`src/rtl/p1v_clk_pkg.sv`:
```
// Shared definitions for the CLKSET sequencer: CLK register bit positions,
// sequencer states and CLKSEL encodings.
package p1v_clk_pkg;

    localparam int unsigned CLK_RESET   = 7;
    localparam int unsigned CLK_PLLENA  = 6;
    localparam int unsigned CLK_OSCENA  = 5;
    localparam int unsigned CLK_OSCM_HI = 4;
    localparam int unsigned CLK_OSCM_LO = 3;
    localparam int unsigned CLK_SEL_HI  = 2;
    localparam int unsigned CLK_SEL_LO  = 0;

    typedef enum logic [2:0] {
        IDLE   = 3'd0,
        ENABLE = 3'd1,
        SETTLE = 3'd2,
        APPLY  = 3'd3,
        RESET  = 3'd4
    } clkseq_state_t;

    typedef enum logic [2:0] {
        RCFAST  = 3'd0,
        RCSLOW  = 3'd1,
        XINPUT  = 3'd2,
        PLL1X   = 3'd3,
        PLL2X   = 3'd4,
        PLL4X   = 3'd5,
        PLL8X   = 3'd6,
        PLL16X  = 3'd7
    } clksel_t;

endpackage

```
`src/rtl/clkseq_timer.sv`:
```
// Loadable down-counter with zero flag, shared by the SETTLE and RESET phases.
module clkseq_timer #(
    parameter int unsigned Width = 5
) (
    input  logic             clk_i,
    input  logic             rst_ni,
    input  logic             load_i,
    input  logic [Width-1:0] load_val_i,
    input  logic             dec_i,
    output logic             zero_o
);

    logic [Width-1:0] cnt_q;

    always_ff @(posedge clk_i or negedge rst_ni) begin
        if (!rst_ni) begin
            cnt_q <= '0;
        end else if (load_i) begin
            cnt_q <= load_val_i;
        end else if (dec_i && (cnt_q != '0)) begin
            cnt_q <= cnt_q - 1'b1;
        end
    end

    assign zero_o = (cnt_q == '0);

endmodule

```
`src/rtl/clkset_sequencer.sv`:
```
// CLKSET sequencer: owns the clock generator config and orders enable/settle/switch.
// Define CLKSEQ_SETTLE_EN to wait SETTLE_CYCLES after a source enable rises.
module clkset_sequencer
    import p1v_clk_pkg::*;
#(
    parameter int unsigned SETTLE_CYCLES = 1600000,
    parameter int unsigned RESET_CYCLES  = 16,
    parameter logic [6:0]  CFG_RESET     = 7'h00
) (
    input  logic       clock_160,
    input  logic       resn,
    input  logic       req_valid,
    input  logic [7:0] req_data,
    output logic       req_ready,
    output logic [6:0] cfg,
    output logic       sw_res,
    output logic       busy
);

`ifdef CLKSEQ_SETTLE_EN
    localparam int unsigned CntMax = (SETTLE_CYCLES > RESET_CYCLES) ? SETTLE_CYCLES : RESET_CYCLES;
`else
    localparam int unsigned CntMax = RESET_CYCLES;
`endif
    localparam int unsigned CntW = $clog2(CntMax + 1);
    localparam logic [CntW-1:0] ResetLoad = CntW'(RESET_CYCLES - 1);

    clkseq_state_t   state_q;
    logic [7:0]      nxt_q;
    logic [6:0]      cfg_q;
    logic            pend_q;
    logic            sw_res_q;
    logic            busy_q;
    logic            ready_q;
    logic [1:0]      rise;
    logic            tmr_load;
    logic [CntW-1:0] tmr_val;
    logic            tmr_dec;
    logic            tmr_zero;

`ifdef CLKSEQ_SETTLE_EN
    localparam logic [CntW-1:0] SettleLoad = CntW'(SETTLE_CYCLES - 1);

    assign rise = nxt_q[CLK_PLLENA:CLK_OSCENA] & ~cfg_q[CLK_PLLENA:CLK_OSCENA];

    always_comb begin
        tmr_load = 1'b0;
        tmr_val  = ResetLoad;
        if (state_q == ENABLE) begin
            tmr_load = 1'b1;
            tmr_val  = SettleLoad;
        end else if ((state_q == APPLY) && nxt_q[CLK_RESET]) begin
            tmr_load = 1'b1;
        end
    end
`else
    assign rise = 2'b00;

    always_comb begin
        tmr_load = (state_q == APPLY) && nxt_q[CLK_RESET];
        tmr_val  = ResetLoad;
    end
`endif

    assign tmr_dec = (state_q == SETTLE) || (state_q == RESET);

    clkseq_timer #(
        .Width (CntW)
    ) u_timer (
        .clk_i      (clock_160),
        .rst_ni     (resn),
        .load_i     (tmr_load),
        .load_val_i (tmr_val),
        .dec_i      (tmr_dec),
        .zero_o     (tmr_zero)
    );

    // The accepted request is registered first; rise is judged from nxt_q a cycle later.
    always_ff @(posedge clock_160 or negedge resn) begin
        if (!resn) begin
            state_q  <= IDLE;
            nxt_q    <= 8'h00;
            cfg_q    <= CFG_RESET;
            pend_q   <= 1'b0;
            sw_res_q <= 1'b0;
            busy_q   <= 1'b0;
            ready_q  <= 1'b1;
        end else begin
            case (state_q)
                IDLE: begin
                    if (pend_q) begin
                        pend_q  <= 1'b0;
                        state_q <= (rise != 2'b00) ? ENABLE : APPLY;
                    end else if (req_valid && ready_q) begin
                        nxt_q   <= req_data;
                        pend_q  <= 1'b1;
                        busy_q  <= 1'b1;
                        ready_q <= 1'b0;
                    end
                end
                ENABLE: begin
                    cfg_q   <= {nxt_q[CLK_PLLENA:CLK_OSCM_LO], cfg_q[CLK_SEL_HI:CLK_SEL_LO]};
                    state_q <= SETTLE;
                end
                SETTLE: begin
                    if (tmr_zero) begin
                        state_q <= APPLY;
                    end
                end
                APPLY: begin
                    cfg_q <= nxt_q[6:0];
                    if (nxt_q[CLK_RESET]) begin
                        state_q  <= RESET;
                        sw_res_q <= 1'b1;
                    end else begin
                        state_q <= IDLE;
                        busy_q  <= 1'b0;
                        ready_q <= 1'b1;
                    end
                end
                RESET: begin
                    if (tmr_zero) begin
                        state_q  <= IDLE;
                        sw_res_q <= 1'b0;
                        busy_q   <= 1'b0;
                        ready_q  <= 1'b1;
                    end
                end
                default: begin
                    state_q  <= IDLE;
                    sw_res_q <= 1'b0;
                    busy_q   <= 1'b0;
                    ready_q  <= 1'b1;
                end
            endcase
        end
    end

    assign req_ready = ready_q;
    assign cfg       = cfg_q;
    assign sw_res    = sw_res_q;
    assign busy      = busy_q;

endmodule
```
`config.mk`:
```
export PLATFORM = asap7
export DESIGN_NAME = clkset_sequencer
export DESIGN_NICKNAME = d
export VERILOG_FILES = /design/src/rtl/p1v_clk_pkg.sv /design/src/rtl/clkseq_timer.sv /design/src/rtl/clkset_sequencer.sv
export SDC_FILE = /design/constraint.sdc
export NUM_CORES = 1
export LEC_CHECK = 0
export BUFFER_PORTS_ARGS = -buffer_cell BUFx4_ASAP7_75t_R
export CORE_MARGIN = 2.5
export CORE_UTILIZATION = 50
export CORNER = TC
export CTS_CLUSTER_SIZE = 10
export DETAILED_ROUTE_END_ITERATION = 7
export GPL_TIMING_DRIVEN = 0
export PLACE_DENSITY = 0.76
export SLEW_MARGIN = 40
export SYNTH_ARGS = -nofsm -noshare
export SYNTH_HDL_FRONTEND = slang
export SYNTH_SLANG_ARGS = --single-unit
```
`constraint.sdc`:
```
# times in ps, capacitances in fF
create_clock -name clock_160 -period 230 [get_ports clock_160]
set_input_delay 46 -clock clock_160 [delete_from_list [all_inputs] [get_ports clock_160]]
set_output_delay 46 -clock clock_160 [all_outputs]
set_load 2 [all_outputs]
```
==> results.md, run 1 <==
- Clock Pin Slew Worst Setup and Hold Paths: between 40 and 50 ps
- Worst reg2reg setup slack: -0.2 ps
- Period utilization: 100%
- Avg Cell Area, Syn: around 0.16 um2
- Crit-path max FO: 6
- CTS sink cnt: 27
- Post-route setup slack: -0.183 ps
- Chip width: 11.1 um
- Area post-placement: approximately 23 um2
- Synthesized instance count: around 120
- Post-DRT Antenna Nets: 0
- Die H: roughly 11 um
- Worst-skew pair later-pin latency: between 40 and 50 ps
- FMAX: 4.34 GHz
- # IOs: 21
- Hold slack: 10.1 ps
- Cell taking the most area after synthesis: DFFASRHQNx1
- CTS tree: done
- Max-capacitance violation count: 0
- IO Port Bufs: 20
- Tmin final: ~230 ps
- Worst reg2reg path endpoint: nxt_q[0]
- Failing checks: negative setup slack
- Vias/cell: 5.61
- Relative slew slack: 77.9%
- Routability Congestion: around 0.5
- Hold WC Path Type: primary input to async pin
- Unrepaired setup endpoints after global routing: true
- Final non-filler cell area: 24.8 um2
- Clk_skew: 4.46 ps
- H-tree depth: 1
- First-pass GRT wire length: roughly 550 um
- Synthesis Warnings: 1
- Post-synthesis register bit count: 27
- Gr usage total: 3.37%
- Yosys cell types: 25
- Synth area leaders: DFFASRHQNx1, AOI21x1, AO21x1, INVx1, NOR2x1
- Starting Density: 54.2%
- Vias: between 1,000 and 1,500
- Final hold vios: 0
- CP Data Required Time: between 200 and 300 ps
- Routed M3 length: 162 um
- WL M4: between 30 and 40 um
- M2 Wirelength: 124 um
- Hpwl dp: roughly 240 um
- Placed Instances: 205
- First drt pass iteration count: 3
- Core area: 34.0 um2
- Power density over the cells: 31,400 nW/um2
- Post-Layout Cell Count: between 200 and 250
- Crit. End Element: flip-flop
- Die area: 123 um2
- Share of layout cells above drive strength 1: 36.1%
- DRC: 0
- Post-layout nets: 192
- Clk buf depth: 2
- Syn-to-layout area delta: 34.7%
- Sequential area share after synthesis: 55.5%
- CP Class: flip-flop to flip-flop
- Cells on worst reg2reg path: 6
- Site Rows: 21
- Finish-stage setup viols: 2
- Layout Utilization: 73.0%
- Synthesized cell area: between 15 and 20 um2
- Worst Path Arrival: between 200 and 300 ps
- Pleak: between 0.015 and 0.02 uW
- Worst Max-Slew Pin Slew: 70.7 ps
- # diodes: 0
- Vias in the first global route: approximately 1,100
- DRT iter0 DRCs: 30
- Final Slew Violations: 0
- Synth top area share: ~56%
- Status: finished with violations
- Largest net degree at the start of global routing: 28
- Max VDD drop: about 8400 uV
- GR Overflow Total: 0
- Critical Path Start Type: flip-flop
- Avg WL per Cell: roughly 1.5 um
- FF-to-FF Start: state_q[0]
- Num CTS Buffers: 3
- Detailed Route WL: roughly 330 um
- Root Buffer: BUFx2
-- flip-flops by register name, indices dropped and copies added (netlist names) --
name and cells:
req_ready 1, nxt_q 8, u_timer.cnt_q 5, busy 1, cfg 7, sw_res 1, state_q 3, pend_q 1
-- metrics by stage --
step | total power, uW | setup TNS (ps) | worst slack (ps)
3_5_place_dp | 661 | -102 | -13.6
4_1_cts | 754 | -6.66 | -1.94
5_1_grt | 810 | -21.9 | -5.17
6_report | 779 | -0.202 | -0.183
2_1_floorplan | 580 | -13.5 | -3.88
3_3_place_gp | 656 | -99.2 | -13.5
-- report_power, final --
part	leakage [uW]	switching (uW)	internal [uW]
Sequential	0.00476	58.0	235
Combinational	0.0123	193	235
Clock	0.000273	38.6	17.8
-- Yosys cell counts --
library cell and number:
INVx2 1, AND4x1 4, AOI21x1 8, DFFASRHQNx1 27
OR3x1 3, OA21x2 2, AND5x1 1, INVx1 18
TIEHIx1 1, AO21x2 3, AND3x2 1, NAND2x1 5
NOR3x1 2, XNOR2x2 2, AO221x1 1, BUFx6f 1
BUFx12f 1, AO21x1 10, OR2x2 2, OAI21x1 4
OA222x2 1, BUFx2 1, AND2x2 5, NOR2x1 9
AND3x1 4
-- layout make-up --
cell class | instances | area [um2]
plain buffers | 3 | 0.481
clock buffers | 4 | 0.292
flip-flops and latches | 27 | 10.2
fillers | 172 | 9.17
multi-input cells | 67 | 7.19
inverters | 19 | 0.875
tie cells | 27 | 1.18
repair buffers | 33 | 3.34
well taps | 42 | 1.22
-- critical path, stage by stage (launching register included) --
cell	delay [ps]
DFFASRHQNx1	86
AND3x4	42
AND4x1	18
BUFx6f	22
BUFx12f	21
NOR2x2	8
AO21x2	17
-- layer usage --
metal | up-vias | global-route usage, % | part of all wire, %
M7 | - | 0 | 0
M6 | 0 | 0 | 0
M5 | 0 | 0.900 | 2.4
M4 | 12 | 1.93 | 11
M3 | 76 | 6.43 | 49
M2 | 677 | 7.21 | 37
M1 | 481 | - | -
-- worst max path at each step --
stage	to	depth (start not counted)	startpoint
2_1_floorplan	nxt_q[7]	6	state_q[1]
3_3_place_gp	nxt_q[7]	6	state_q[1]
3_5_place_dp	busy	4	state_q[1]
4_1_cts	cfg[1]	4	state_q[2]
5_1_grt	busy	4	state_q[2]
6_report	nxt_q[0]	6	state_q[0]
-- repair_timing --
item | CTS | global route
endpoints found under the hold margin | 26 | 0
pin swaps | 4 | 3
endpoints found under the setup margin | 17 | 15
cloned | 1 | 0
hold buffers | 1 | 0
setup buffers | 7 | 4
resized for setup | 4 | 9
-- kinds of logic (layout without fill, tap and decap cells) --
family,after synthesis,after routing,share of synthesized area [%]
AND/OR/NAND/NOR,36,36,18.4
AO/OA/AOI/OAI,29,29,16.9
XOR/XNOR,2,2,1.74
other,1,27,0.237
buffers and inverters,22,59,7.20
flip-flops,27,27,55.5
-- cell usage in the layout (no fill, tap or decap), types with 3 or more instances in the layout --
cell / n
TIEHIx1: 27
INVx2: 3
BUFx4: 20
OAI21x1: 4
INVx1: 16
AO21x1: 10
AO21x2: 3
BUFx3: 9
AOI21x1: 8
AND4x1: 4
NAND2x1: 4
DFFASRHQNx1: 27
AND2x2: 5
AND3x1: 4
BUFx6f: 4
NOR2x2: 3
BUFx2: 6
NOR2x1: 6
No activity file was read; power rests on OpenSTA's default activity.
==> run 2: changes to the inputs <==
--- a/config.mk
+++ b/config.mk
@@ -6,6 +6,7 @@
 export NUM_CORES = 1
 export LEC_CHECK = 0
 export BUFFER_PORTS_ARGS = -buffer_cell BUFx4_ASAP7_75t_R
+export CORE_ASPECT_RATIO = 0.7
 export CORE_MARGIN = 2.5
 export CORE_UTILIZATION = 50
 export CORNER = TC
@@ -13,6 +14,7 @@
 export DETAILED_ROUTE_END_ITERATION = 7
 export GPL_TIMING_DRIVEN = 0
 export PLACE_DENSITY = 0.76
+export SETUP_SLACK_MARGIN = 5.0
 export SLEW_MARGIN = 40
 export SYNTH_ARGS = -nofsm -noshare
 export SYNTH_HDL_FRONTEND = slang
==> run 2 against run 1 <==
The flow still finishes with violations (negative setup slack). Routed wire length rose by 6.0%. Sequential power hardly changed. Cell count shrank 1.8%. Utilization is 2.0 points lower. Largest cell class unchanged. Hold slack got worse by 0.42 ps. Critical path type unchanged. Largest power group unchanged. Clock power grew 27%. Setup slack worse by 8.9 ps. Combinational power is essentially flat. Critical path depth is 2 lower.
==> results.md, run 2 (synthesized netlist as in run 1, its figures left out) <==
- Final hold vios: 0
- Combinational share of power: between 50% and 60%
- Status: finished with violations
- Final Slew Violations: 0
- Post-route setup slack: -9.04 ps
- First drt pass iteration count: 2
- Period utilization: 104%
- Cells on worst reg2reg path: 4
- Post-layout nets: 194
- Hold WC Path Type: primary input to async pin
- Tmin final: 239 ps
- Critical Path Start Type: flip-flop
- Vias: 1,267
- Detailed Route WL: approximately 350 um
- CP peak stage delay: between 80 and 90 ps
- Design Power: 791 uW
- Largest net degree at the start of global routing: 28
- Gr usage total: 3.49%
- Max FFs per register: 8
- Net load switching power: between 200 and 300 uW
- # IOs: 21
- Root Buffer: BUFx2
- H-tree depth: 1
- CP Cell Sequence: XNOR2x2, OR3x1, OA222x2, OAI21x1
- Relative slew slack: just under 80%
- CTS tree: done
- Hpwl dp: ~260 um
- Worst Max-Slew Pin Slew: ~71 ps
- CP top delay family: flip-flops
- Routability Congestion: between 0.5 and 0.6
- Vias/cell: between 5 and 6
- Clk buf depth: 2
- DRT iter0 DRCs: 18
- Crit-path max FO: 5
- CP Data Required Time: between 200 and 300 ps
- Unrepaired setup endpoints after global routing: true
- FMAX: ~4.2 GHz
- CTS sink cnt: 27
- Num CTS Buffers: 3
- Finish-stage setup viols: 10
- CP Class: flip-flop to flip-flop
- Final non-filler cell area: 24.8 um2
- Seq pwr share: approximately 37%
- Post-DRT Antenna Nets: 0
- Clock Pin Slew Worst Setup and Hold Paths: about 44 ps
- Power density over the cells: ~32,000 nW/um2
- Hold slack: around 9.7 ps
- Clk_skew: approximately 5 ps
- Core area: approximately 35 um2
- Max VDD drop: between 7000 and 8000 uV
- Syn-to-layout area delta: 34.6%
- Pleak: around 0.018 uW
- Area post-placement: between 20 and 25 um2
- Worst-skew pair later-pin latency: 51 ps
- Clock Power Share: just over 9%
- Die H: 10.1 um
- First-pass GRT wire length: between 500 and 600 um
- # diodes: 0
- Avg WL per Cell: between 1.5 and 2 um
- FF-to-FF Start: state_q[1]
- Crit. End Element: flip-flop
- Most frequent cells in the layout: DFFASRHQNx1, TIEHIx1, BUFx4, INVx1, BUFx3
- Share of layout cells above drive strength 1: approximately a third
- Failing checks: negative setup slack
- Internal Dissipation: 501 uW
- GR Overflow Total: 0
- IO Port Bufs: 20
- Worst path slowest cell: DFFASRHQNx1
- Sw Share: 36.7%
- Chip width: between 10 and 15 um
- Worst Path Arrival: around 270 ps
- Die area: 124 um2
- Worst reg2reg setup slack: -9 ps
- Buf/Inv on CP: 0
- Starting Density: 52.8%
- Max-capacitance violation count: 0
- Vias in the first global route: approximately 1,100
- Largest Register: nxt_q
- DRC: 0
- Worst reg2reg path endpoint: busy
- Site Rows: 18
run 2: cell types whose count changed in the layout (fill, tap and decap cells not counted), sizes merged:
cell,before,now
BUF,40,42
run 2: worst register-to-register path: cells and delay by family (launching register included):
family	cells	stage delay (ps)
flip-flops	1	84
AO/OA/AOI/OAI	2	50
XOR/XNOR	1	46
AND/OR/NAND/NOR	1	42
run 2: stage by stage:
stage | utilization, % | std cells | setup WS, ps | TNS, ps
3_3_place_gp | 64.9 | 199 | -13.3 | -91.4
5_1_grt | 71.1 | 218 | -16.3 | -123
6_report | 71.1 | 218 | -9.04 | -49.3
2_1_floorplan | - | 143 | -3.84 | -13.3
3_5_place_dp | 64.9 | 199 | -14.1 | -111
4_1_cts | 70.4 | 216 | -6.56 | -15.3
run 2: final cells by class:
| class | instances | area [um2] |
|---|---|---|
| flip-flops and latches | 27 | 10.2 |
| fillers | 179 | 10.1 |
| multi-input cells | 67 | 7.06 |
| repair buffers | 35 | 3.46 |
| tie cells | 27 | 1.18 |
| well taps | 36 | 1.05 |
| inverters | 19 | 0.919 |
| plain buffers | 3 | 0.481 |
| clock buffers | 4 | 0.423 |
run 2: worst max path at each step:
stage	startpoint	endpoint	slack [ps]	cells past startpoint
2_1_floorplan	state_q[1]	nxt_q[7]	-4	6
3_3_place_gp	state_q[1]	nxt_q[7]	-13	6
3_5_place_dp	state_q[1]	nxt_q[0]	-14	6
4_1_cts	state_q[1]	busy	-7	4
5_1_grt	state_q[1]	busy	-16	4
6_report	state_q[1]	busy	-9	4
run 2: routing by layer:
metal	global-route usage, %	up-vias	wire length, um
M6	0	0	0
M5	0.744	0	8
M2	7.96	699	141
M1	-	485	-
M7	0	-	0
M3	6.28	74	162
M4	2.12	9	40
run 2: timing repair:
item | 4_1_cts | 5_1_grt
endpoints found under the hold margin | 26 | 0
gates cloned | 1 | 0
setup buffers | 11 | 2
endpoints found under the setup margin | 19 | 21
gates resized for setup | 12 | 1
hold buffers | 1 | 0
pin swaps | 5 | 2
run 2: power by group through the flow:
stage	logic, uW	registers, uW	clock network [uW]
CTS	424	289	72.7
global route	447	296	76.3
floorplan	286	294	0
finish	428	291	71.9
detailed placement	361	302	0
global placement	356	301	0
==> run 3: changes to the inputs <==
--- a/config.mk
+++ b/config.mk
@@ -5,6 +5,7 @@
 export SDC_FILE = /design/constraint.sdc
 export NUM_CORES = 1
 export LEC_CHECK = 0
+export ABC_AREA = 1
 export BUFFER_PORTS_ARGS = -buffer_cell BUFx4_ASAP7_75t_R
 export CORE_ASPECT_RATIO = 0.7
 export CORE_MARGIN = 2.5
==> run 3 against run 2 <==
The flow still finishes with violations (negative setup slack). Routed wire length is 7.1% higher. Register-to-register slack worse by 3 ps. Global-route usage hardly changed. Clock power is 20% lower.
==> results.md, run 3 <==
- H-tree depth: 1
- Synthesized instance count: 140
- Period utilization: 105%
- Worst-skew pair later-pin latency: around 51 ps
- Crit-path max FO: 7
- Power density over the cells: around 5800 nW/um2
- Final hold vios: 0
- Die area: between 100 and 150 um2
- Critical Path Start Type: flip-flop
- Crit. End Element: flip-flop
- Seq pwr share: 56.2%
- Clock Power Share: 36.8%
- Post-route setup slack: -12.2 ps
- Cells on worst reg2reg path: 7
- CTS tree: done
- Worst Path Arrival: roughly 270 ps
- Cell taking the most area after synthesis: DFFASRHQNx1
- Routability Congestion: about 0.49
- Hold slack: approximately 12 ps
- Combinational share of power: under 10%
- CTS sink cnt: 27
- Max VDD drop: roughly 3800 uV
- CP Data Required Time: ~260 ps
- Most frequent cells in the layout: DFFASRHQNx1, TIEHIx1, NOR2x1, BUFx4, INVx1
- Relative slew slack: around 80%
- Ys async rst share: 100%
- Vias/cell: ~5.6
- Placed Instances: between 200 and 250
- Synth top area share: slightly below 50%
- Max FFs per register: 8
- Syn-to-layout area delta: 29.8%
- Post-Place Setup Slack: -49.0 ps
- Tmin final: approximately 240 ps
- # diodes: 0
- Status: finished with violations
- Largest net degree at the start of global routing: 28
- CP peak stage delay: just under 70 ps
- Post-Layout Cell Count: 245
- CP Class: flip-flop to flip-flop
- Chip width: around 13 um
- Die H: 10.4 um
- M2 Wirelength: roughly 140 um
- Post-DRT Antenna Nets: 0
- Yosys cell types: 23
- Vias in the first global route: ~1,300
- Setup TNS: -47.9 ps
- # IOs: 21
- Num CTS Buffers: 3
- Synthesis Warnings: 1
- Failing checks: negative setup slack
- Worst Max-Slew Pin Slew: 66.0 ps
- Largest Register: nxt_q
- WL M4: just under 40 um
- Share of layout cells above drive strength 1: around 30%
- Root Buffer: BUFx2
- Most numerous cell in the Yosys netlist: DFFASRHQNx1
- Pleak: about 0.026 uW
- Fill cells: slightly above 200
- Avg WL per Cell: between 1.5 and 2 um
- Synthesized cell area: between 20 and 25 um2
- FF-to-FF Start: state_q[0]
- DRC: 0
- Sequential area share after synthesis: around 50%
- Clk buf depth: 2
- Post-layout nets: around 220
- DRT iter0 DRCs: 29
- Max-capacitance violation count: 0
- First-pass GRT wire length: between 600 and 700 um
- Synth area leaders: DFFASRHQNx1, NOR2x1, AO21x1, NAND2x1, OAI21x1
- Net load switching power: ~46 uW
- Synth Flop Type: DFFASRHQNx1
- Internal Dissipation: 110 uW
- Site Rows: 19
- IO Port Bufs: 20
- CP Cell Sequence: BUFx12, INVx5, NAND2x2, NOR3x2, AOI21x1, BUFx3, OAI21x1
- Final Slew Violations: 0
- GR Overflow Total: 0
- Post-synthesis register bit count: 27
- Layout Utilization: a little under 70%
- Worst Setup SP: state_q[0]
- Finish-stage setup viols: 6
- Routed M3 length: about 180 um
- Clk_skew: between 5 and 6 ps
- Detailed Route WL: approximately 380 um
- Worst path slowest cell: DFFASRHQNx1
- Core area: ~40 um2
- Sw Share: between 20% and 30%
- Gr usage total: ~3.5%
- Top cells by count, synth: DFFASRHQNx1, NOR2x1, INVx1
- Unrepaired setup endpoints after global routing: true
- Hold WC Path Type: primary input to async pin
- Vias: 1,372
- FMAX: roughly 4.1 GHz
- Clock Pin Slew Worst Setup and Hold Paths: 44 ps
- Starting Density: a little over half
- Avg Cell Area, Syn: around 0.15 um2
- First drt pass iteration count: 2
- Hpwl dp: 277 um
==> run 3: area by class of cell <==
cell class	count	area (um2)	area share [%]
timing repair buffer	37	3.63	13.4
inverter	22	1.08	3.97
tie	27	1.18	4.34
sequential	27	10.2	37.6
buffer	4	0.700	2.57
tap	38	1.11	4.08
multi-input combinational	86	8.97	33.0
clock buffer	4	0.292	1.07
==> run 3: worst paths after layout <==
| check | slack (ps) | end |
|---|---|---|
| worst max register to register | -12 | u_timer.cnt_q[0] |
| worst max-delay path | -12 | u_timer.cnt_q[0] |
| worst min register to register | 57 | busy |
| min in group clock_160 | 14 | nxt_q[1] |
| worst min-delay path | 12 | cfg[4] |
| max in group asynchronous | 171 | req_ready |
==> run 3: power groups by stage <==
stage / registers (uW) / logic [uW] / clock network [uW]
finish: 87.9 / 10.9 / 57.6
global route: 87.9 / 11.7 / 62.8
CTS: 87.9 / 10.9 / 58.4
detailed placement: 91.5 / 10.6 / 0
global placement: 91.5 / 10.5 / 0
floorplan: 91.6 / 3.27 / 0
==> run 3: critical path, delay by kind of cell (launching register included) <==
family,cells,cell delay (ps)
AOI/OAI and AO/OA,2,42
buffers and inverters,3,72
DFF,1,69
and+or+nand+nor,2,37
==> run 3: per-stage QoR <==
stage,total power (uW),area (um2)
5_1_grt,162,27.2
2_1_floorplan,94.8,22.1
6_report,156,27.2
3_5_place_dp,102,25.2
3_3_place_gp,102,25.2
4_1_cts,157,26.7
==> run 3: layer usage <==
metal | GRT usage, % | up-vias | share of wire [%]
M1 | - | 541 | -
M2 | 7.66 | 744 | 37
M3 | 6.20 | 65 | 47
M4 | 1.90 | 20 | 10
M5 | 1.22 | 2 | 5.6
M6 | 0 | 0 | 0
M7 | 0 | - | 0
==> run 3: repair_timing <==
action                                  CTS  global route
endpoints found under the setup margin   21            20
gates cloned                              0             0
endpoints found under the hold margin    26             0
pin swaps                                 6             4
hold buffers                              1             0
setup buffers                            11             5
gates resized for setup                   2             3
==> run 3: logic make-up (layout without fill, tap and decap cells) <==
| group | count (synthesis) | in the layout | synth area share [%] |
|---|---|---|---|
| AO/OA/AOI/OAI | 36 | 36 | 17.5 |
| XOR/XNOR | 2 | 2 | 1.53 |
| buffers and inverters | 26 | 67 | 8.21 |
| flip-flops | 27 | 27 | 48.9 |
| other | 1 | 27 | 0.209 |
| AND/OR/NAND/NOR | 48 | 48 | 23.7 |
